--- src/rtl/nibble_serial_sub_if.sv ---
// Operand/result handshake bundle for the nibble-serial subtractor.
// The master drives the operands and out_ready; the slave is the subtractor.
interface nibble_serial_sub_if #(
  parameter int unsigned WIDTH = 16
);
  logic             in_valid;
  logic             in_ready;
  logic [WIDTH-1:0] a;
  logic [WIDTH-1:0] b;
  logic             bin;
  logic             out_valid;
  logic             out_ready;
  logic [WIDTH-1:0] d;
  logic             bout;
  logic             busy;

  modport master (
    output in_valid, a, b, bin, out_ready,
    input  in_ready, out_valid, d, bout, busy
  );

  modport slave (
    input  in_valid, a, b, bin, out_ready,
    output in_ready, out_valid, d, bout, busy
  );
endinterface

--- src/rtl/nibble_serial_sub.sv ---
// Sequential D = A - B - BIN, one 4-bit borrow-lookahead slice per clock, LSB first.
// Define NSUB_SAT_EN to clamp the difference to zero when the final borrow is set.
module nibble_serial_sub #(
  parameter int unsigned WIDTH = 16
) (
  input  logic                clk,
  input  logic                rst,
  nibble_serial_sub_if.slave  bus
);
  localparam int unsigned NS = WIDTH / 4;
  localparam int unsigned CW = (NS > 1) ? $clog2(NS) : 1;
  localparam int unsigned IW = (WIDTH > 4) ? $clog2(WIDTH) : 2;

  if ((WIDTH % 4) != 0) begin : g_width_chk
    $error("nibble_serial_sub: WIDTH must be a multiple of 4");
  end

  typedef enum logic [1:0] {S_IDLE, S_RUN, S_DONE} state_t;

  state_t           state_q, state_d;
  logic             in_ready_q, in_ready_d;
  logic             out_valid_q, out_valid_d;
  logic             busy_q, busy_d;
  logic [WIDTH-1:0] a_q, b_q, d_q;
  logic             br_q, bout_q;
  logic [CW-1:0]    cnt_q;

  logic [IW-1:0]    sidx;
  logic [3:0]       sa, sb, sg, sp, sdiff;
  logic [4:0]       sbr;
  logic             last;

  // Current slice: every borrow formed directly from g/p and the registered borrow-in
  always_comb begin
    sidx   = IW'({cnt_q, 2'b00});
    sa     = a_q[sidx +: 4];
    sb     = b_q[sidx +: 4];
    sg     = ~sa & sb;
    sp     = ~(sa ^ sb);
    sbr[0] = br_q;
    sbr[1] = sg[0] | (sp[0] & br_q);
    sbr[2] = sg[1] | (sp[1] & sg[0]) | (sp[1] & sp[0] & br_q);
    sbr[3] = sg[2] | (sp[2] & sg[1]) | (sp[2] & sp[1] & sg[0])
           | (sp[2] & sp[1] & sp[0] & br_q);
    sbr[4] = sg[3] | (sp[3] & sg[2]) | (sp[3] & sp[2] & sg[1])
           | (sp[3] & sp[2] & sp[1] & sg[0]) | (&sp & br_q);
    sdiff  = sa ^ sb ^ sbr[3:0];
    last   = (cnt_q == CW'(NS - 1));
  end

  // State register with registered handshake outputs
  always_ff @(posedge clk or posedge rst) begin
    if (rst) begin
      state_q     <= S_IDLE;
      in_ready_q  <= 1'b1;
      out_valid_q <= 1'b0;
      busy_q      <= 1'b0;
    end else begin
      state_q     <= state_d;
      in_ready_q  <= in_ready_d;
      out_valid_q <= out_valid_d;
      busy_q      <= busy_d;
    end
  end

  // Next-state logic
  always_comb begin
    state_d = state_q;
    case (state_q)
      S_IDLE:  if (bus.in_valid) state_d = S_RUN;
      S_RUN:   if (last)         state_d = S_DONE;
      S_DONE:  if (bus.out_ready) state_d = S_IDLE;
      default: state_d = S_IDLE;
    endcase
  end

  // Output decode of the upcoming state, captured by the state register
  always_comb begin
    in_ready_d  = 1'b0;
    out_valid_d = 1'b0;
    busy_d      = 1'b0;
    case (state_d)
      S_IDLE:  in_ready_d  = 1'b1;
      S_RUN:   busy_d      = 1'b1;
      S_DONE: begin
        out_valid_d = 1'b1;
        busy_d      = 1'b1;
      end
      default: in_ready_d = 1'b1;
    endcase
  end

  // Operand capture and slice write-back
  always_ff @(posedge clk or posedge rst) begin
    if (rst) begin
      a_q    <= '0;
      b_q    <= '0;
      d_q    <= '0;
      br_q   <= 1'b0;
      bout_q <= 1'b0;
      cnt_q  <= '0;
    end else begin
      if (state_q == S_IDLE && bus.in_valid) begin
        a_q   <= bus.a;
        b_q   <= bus.b;
        br_q  <= bus.bin;
        cnt_q <= '0;
      end else if (state_q == S_RUN) begin
        d_q[sidx +: 4] <= sdiff;
        br_q           <= sbr[4];
        cnt_q          <= cnt_q + CW'(1);
        if (last) begin
          bout_q <= sbr[4];
`ifdef NSUB_SAT_EN
          if (sbr[4]) d_q <= '0;
`else
`endif
        end
      end
    end
  end

  assign bus.in_ready  = in_ready_q;
  assign bus.out_valid = out_valid_q;
  assign bus.busy      = busy_q;
  assign bus.d         = d_q;
  assign bus.bout      = bout_q;
endmodule
--- src/flat_wrapper.sv ---
// flat-port wrapper written by rule: the top's interface ports become plain ports
module nibble_serial_sub_flat 
#(
  parameter int unsigned WIDTH = 16
)
  (clk, rst, bus_in_valid, bus_a, bus_b, bus_bin, bus_out_ready, bus_in_ready, bus_out_valid, bus_d, bus_bout, bus_busy);
  nibble_serial_sub_if #(.WIDTH(WIDTH)) bus_i ();
  input  logic clk;
  input  logic rst;
  input wire logic [$bits(bus_i.in_valid)-1:0] bus_in_valid;
  input wire logic [$bits(bus_i.a)-1:0] bus_a;
  input wire logic [$bits(bus_i.b)-1:0] bus_b;
  input wire logic [$bits(bus_i.bin)-1:0] bus_bin;
  input wire logic [$bits(bus_i.out_ready)-1:0] bus_out_ready;
  output wire logic [$bits(bus_i.in_ready)-1:0] bus_in_ready;
  output wire logic [$bits(bus_i.out_valid)-1:0] bus_out_valid;
  output wire logic [$bits(bus_i.d)-1:0] bus_d;
  output wire logic [$bits(bus_i.bout)-1:0] bus_bout;
  output wire logic [$bits(bus_i.busy)-1:0] bus_busy;
  assign bus_i.in_valid = bus_in_valid;
  assign bus_i.a = bus_a;
  assign bus_i.b = bus_b;
  assign bus_i.bin = bus_bin;
  assign bus_i.out_ready = bus_out_ready;
  assign bus_in_ready = bus_i.in_ready;
  assign bus_out_valid = bus_i.out_valid;
  assign bus_d = bus_i.d;
  assign bus_bout = bus_i.bout;
  assign bus_busy = bus_i.busy;
  nibble_serial_sub #(.WIDTH(WIDTH)) u_core (.clk(clk), .rst(rst), .bus(bus_i));
endmodule
--- config.mk ---
export PLATFORM = ihp-sg13g2
export DESIGN_NAME = nibble_serial_sub_flat
export DESIGN_NICKNAME = d
export VERILOG_FILES = /design/src/rtl/nibble_serial_sub_if.sv /design/src/rtl/nibble_serial_sub.sv /design/src/flat_wrapper.sv
export SDC_FILE = /design/constraint.sdc
export NUM_CORES = 1
export LEC_CHECK = 0
export ABC_CLOCK_PERIOD_IN_PS = 2400
export BUFFER_PORTS_ARGS = -buffer_cell sg13g2_buf_2
export CAP_MARGIN = 20
export CORE_MARGIN = 20
export CORE_UTILIZATION = 55
export CTS_CLUSTER_DIAMETER = 30
export DETAILED_ROUTE_END_ITERATION = 12
export PLACE_DENSITY = 0.91
export REMOVE_ABC_BUFFERS = 1
export SLEW_MARGIN = 20
export SYNTH_ARGS = -nofsm -noshare
export SYNTH_HDL_FRONTEND = slang
export SYNTH_SLANG_ARGS = --single-unit
--- constraint.sdc ---
create_clock -name clk -period 2.4 [get_ports clk]
set_input_delay 0.6 -clock clk [delete_from_list [all_inputs] [get_ports clk]]
set_output_delay 0.6 -clock clk [all_outputs]
set_load 0.05 [all_outputs]
## Word-level counts from Yosys, hierarchy flattened

Index checks and enable logic that the tools add are counted.

- Input bits: 37
- Bits in registers: 57
- Output and inout bits: 20

- Equality and inequality tests: 5
- Reductions and logical operators: 7
- Bitwise operators: 31
- Shift-type cells: 4
- Multiplexer cells: 12
- $add $sub $neg: 2

Operators by type and width:

| operator | count |
|---|---|
| indexed part select 16 x 5 -> 4 bit | 2 |
| bitwise mux 16 bit | 1 |
| variable shift 4 x 6 -> 16 bit (first input constant) | 1 |
| indexed part select 4 x 6 -> 16 bit | 1 |
| bitwise AND 1 bit | 15 |
| 2-to-1 mux 2 bit | 5 |
| OR 1 bit | 10 |
| inverter 4 bit | 2 |
| bitwise XOR 4 bit | 2 |
| == test 2 bit (second input constant) | 3 |
| negator 4 -> 6 bit | 1 |
| one-hot mux 2 bit (3 select lines) | 1 |
| 2-to-1 mux 1 bit | 5 |
| bitwise AND 4 bit | 1 |
| == test 2 x 1 -> 1 bit (second input constant) | 2 |
| AND reduction 4 bit | 1 |
| AND reduction 3 bit | 1 |
| adder 2 x 1 -> 2 bit (second input constant) | 1 |
| zero test 2 bit | 1 |
| AND reduction 2 bit | 1 |
| nonzero test 2 bit | 1 |
| OR reduction 2 bit | 1 |
| logical AND 1 bit | 1 |
| inverter 1 bit | 1 |

## Depth between registers and ports, before layout

- Word-level depth: 10
- Gate-level depth with buffers: 7

## Worst setup path after synthesis

OpenSTA, ideal clock, no wires.

- Path type: input to register
- From: input bus_in_valid
- To: register u_core.a_q[12]
- Slack: 1.123 ns
- Arrival time: 1.155 ns
- Required time: 2.278 ns
- Stages on the path: 4
- Path through: nand3_1 buf_1 buf_1 mux2_1

- Word-level cells in the longest chain between the ends: 1

Ends and longest elaborated chain:

| what | RTL line | text |
|---|---|---|
| start: declaration | flat_wrapper.sv:10 | `input wire logic [$bits(bus_i.in_valid)-1:0] bus_in_valid;` |
| logical AND 1 bit | nibble_serial_sub.sv:103 | `if (state_q == S_IDLE && bus.in_valid) begin` |
| end signal: assignment | nibble_serial_sub.sv:104 | `a_q <= bus.a;` |
| end: declaration | nibble_serial_sub.sv:24 | `logic [WIDTH-1:0] a_q, b_q, d_q;` |

No other way between the ends.
A chain may end at the register's enable or synchronous reset.

## Worst setup path after layout

- From: register u_core.cnt_q[0]
- To: register u_core.d_q[15], in the netlist u_core.bus.d[15]

- Word-level cells in the longest chain between the ends: 10
- Elaborated cells between the ends (all ways): 26
- Classes of those cells: add/sub (1); shift (4); mux (1); bitwise (20)

Ends and longest elaborated chain:

| what | RTL line | text |
|---|---|---|
| start: declaration | nibble_serial_sub.sv:26 | `logic [CW-1:0] cnt_q;` |
| start signal: assignment | nibble_serial_sub.sv:111 | `cnt_q <= cnt_q + CW'(1);` |
| indexed part select 16 x 5 -> 4 bit, on equally long branches | nibble_serial_sub.sv:36, nibble_serial_sub.sv:37 |  |
| bitwise XOR 4 bit or inverter 4 bit (tied branches) | nibble_serial_sub.sv:39, nibble_serial_sub.sv:47, nibble_serial_sub.sv:38 |  |
| inverter 4 bit or bitwise AND 4 bit (tied branches) | nibble_serial_sub.sv:39, nibble_serial_sub.sv:38 |  |
| bitwise AND 1 bit, on equally long branches | nibble_serial_sub.sv:43, nibble_serial_sub.sv:44 |  |
| OR 1 bit, or another cell as far along | nibble_serial_sub.sv:43 | `sbr[3] = sg[2] \| (sp[2] & sg[1]) \| (sp[2] & sp[1] & sg[0])` |
| OR 1 bit or bitwise AND 1 bit (tied branches) | nibble_serial_sub.sv:43, nibble_serial_sub.sv:44 |  |
| OR 1 bit | nibble_serial_sub.sv:44 | `\| (sp[2] & sp[1] & sp[0] & br_q);` |
| bitwise XOR 4 bit | nibble_serial_sub.sv:47 | `sdiff = sa ^ sb ^ sbr[3:0];` |
| indexed part select 4 x 6 -> 16 bit | nibble_serial_sub.sv:109 | `d_q[sidx +: 4] <= sdiff;` |
| bitwise mux 16 bit (*) | nibble_serial_sub.sv:109 |  |
| end signal: indexed assignment | nibble_serial_sub.sv:109 |  |
| end: declaration | nibble_serial_sub.sv:24 |  |

Mark *: on every way between the ends. The rest lies on a longest branch, timed or not.

==> flow_summary_export.csv <==
group,metric,value,unit
synthesis,synth.avg_cell_area,25.4,µm²
cells_and_area,fillers,350,
synthesis,ys_ff_latch,56,
critical_path,required,2490,ps
placement,dp_hpwl,5790,µm
synthesis,synth_top_area_cell,"dfrbpq_1",
critical_path,critical_path.max_stage_delay,290,ps
synthesis,ys_seq_area_frac,0.600,
sta,slew_violations,0,
synthesis,yosysWarnings,1,
critical_path,worstPathArrival,1670,ps
sta,finalSetupTns,0,ps
drt,wl,6970,µm
clock_network,cts.sinks,56,
cells_and_area,multi_input_area,1660,µm²
critical_path,crit_chain,"buf_1, mux4_1, nor2b_1, a221oi_1, a21oi_2, xnor2_1, o21ai_1",
sta,setup_violations,0,
sta,final-hold-violation-count,0,
sta,fmax,0.630,GHz
outcome,outcome,"completed",
critical_path,cp_max_fo,8,
synthesis,synth_cell_types,27,
floorplan,ios,57,
floorplan,nWellTaps,0,
floorplan,die_w,131,µm
drt,wl_metal4,81,µm
floorplan,dieArea,17200,µm²
min_path,worst_hold_startpoint,"u_core.bus.d[15]",
clock_network,htreeDepth,3,
synthesis,synth_common_cells,"dfrbpq_1 (56), mux2_1 (45), nor2_1 (9)",
grt,grt_usage,0.0581,
critical_path,critPathSlowestCell,"dfrbpq_1",
clock_network,cts_tree,"done",
clock_network,clockBufferDepth,2,
drt,wl_metal3,3480,µm
synthesis,synthTopCellsByArea,"dfrbpq_1 (60%), mux2_1 (18%), mux4_1 (6.7%)",
sta,rsz0062_at_grt,"false",
drt,ant_nets,0,
placement,port_buffers,56,
clock_network,cts_root_buf,"buf_4",
floorplan,die_y,131,µm
cells_and_area,synthToLayoutAreaGrowth,13.9,%
cells_and_area,antenna_cells,0,
sta,drv_fanout,0,
drt,wire_per_inst,27.5,µm
synthesis,syn_inst,180,
drt,vias,1533,
clock_network,clock_latency,230,ps
grt,grt-ovfl-total,0,
synthesis,synth_area,4570,µm²
grt,grt_max_degree,9,
clock_network,cts_buffers,9,
min_path,min_path_type,"register to register",
floorplan,std_cell_rows,23,
critical_path,worstSetupEndpointType,"register",
sta,fin_crit,1590,ps
clock_network,cts_resized,0,
sta,fin_crit_sh,0.662,
cells_and_area,fin_nets,292,
critical_path,ff2ff_setup_slack,810,ps
floorplan,core_area,7890,µm²
sta,worstMarginPinSlew,408,ps
drt,top_layer_used,"Metal4",
floorplan,start_util,0.579,
synthesis,synth_top_area_frac,0.600,
critical_path,r2r_start,"u_core.cnt_q[0]",
critical_path,reg2regPathDepth,7,
synthesis,yosys_most_used_dff,"dfrbpq_1",
min_path,min_path_cells,2,
drt,first_pass_iters,4,
drt,first_iter_violations,51,
drt,drt_drc_violations_left,0,
grt,grt_pass1_wl,11100,µm
critical_path,critPathKind,"register to register",
clock_network,postCtsSetupRepairBufs,0,
sta,fin_skew,2.21,ps
cells_and_area,seqCellArea,2740,µm²
drt,viasPerCell,6.06,
run,maxCapViolCount,0,
critical_path,r2r_end,"u_core.bus.d[15]",
cells_and_area,layout-drive-gt1-share,0.261,
synthesis,yosysMostFrequentCell,"dfrbpq_1",
critical_path,critPathLaunchType,"register",
sta,relSlewSlack,0.837,
grt,antenna_found_initial,0,
min_path,min_to,"u_core.bus.d[15]",
clock_network,clkTransAtPathRegs,50,ps
grt,grt_pass1_vias,1694,
placement,place.gp.congestion,0.558,
drt,route.layer.metal2.wl,3410,µm
clock_network,holdBufCountCts,0,
## cell families (layout without fill, tap and decap cells)
kind of cell	after synthesis	after routing	synth area share
flops	56	56	0.600
mux	53	53	0.245
simple gates	36	36	0.0675
buf+inv	15	88	0.0353
compound gates	14	14	0.0322
xor+xnor	6	6	0.0191
## placed cells by master, fill, tap and decap left out, drive strengths merged, types with 4 or more instances in the layout
cell / count
nand2: 6
buf: 82
a21oi: 4
nand2b: 4
xnor2: 5
o21ai: 6
mux2: 45
nand3: 4
mux4: 8
nor2: 9
nor2b: 7
dfrbpq: 56
inv: 6
## per-stage QoR
stage / cell area [µm²] / hold slack [ps] / std cells / setup WS, ps / util
finish: 5200 / 296 / 253 / 812 / 0.660
global route: 5200 / 308 / 253 / 694 / 0.660
CTS: 5200 / 296 / 253 / 801 / 0.660
detailed placement: 5070 / 282 / 244 / 795 / 0.643
global placement: 5070 / 275 / 244 / 846 / 0.643
floorplan: 4440 / 299 / 171 / 363 / -
## how the worst max path moves through the flow
stage | from | to | slack (ps) | cells after the start
2_1_floorplan | bus_in_valid | u_core.a_q[0] | 360 | 2
3_3_place_gp | bus_in_valid | u_core.a_q[9] | 850 | 4
3_5_place_dp | bus_in_valid | u_core.b_q[10] | 790 | 4
4_1_cts | u_core.cnt_q[0] | u_core.bus.d[15] | 800 | 7
5_1_grt | u_core.cnt_q[0] | u_core.bus.d[3] | 690 | 7
6_report | u_core.cnt_q[0] | u_core.bus.d[15] | 810 | 7
## per-layer routing
layer,track usage,vias to the layer above
Metal1,-,837
Metal2,0.135,685
Metal3,0.101,11
Metal4,0,0
Metal5,0,-
## final cells by class
type	instances	share of cell area
sequential	56	0.527
inverter	6	0.00628
timing repair buffer	73	0.121
multi-input combinational	109	0.320
clock buffer	9	0.0251
## state kept, by name, summed over array words and instances, names as in the netlist
signal                cells
u_core.state_q            1
u_core.bus.d             16
u_core.bus.out_valid      1
u_core.br_q               1
u_core.a_q               16
u_core.bus.in_ready       1
u_core.bus.bout           1
u_core.bus.busy           1
u_core.cnt_q              2
u_core.b_q               16
## worst max-delay path: cells and delay by family (launching register included)
family	cells	cell delay (ps)
simple gates	1	110
mux	1	280
flops	1	290
buf+inv	1	230
compound gates	3	390
xor+xnor	1	150
Power is not shown: default switching activity piles up to over one toggle a cycle in this logic, so the estimate is an artifact.
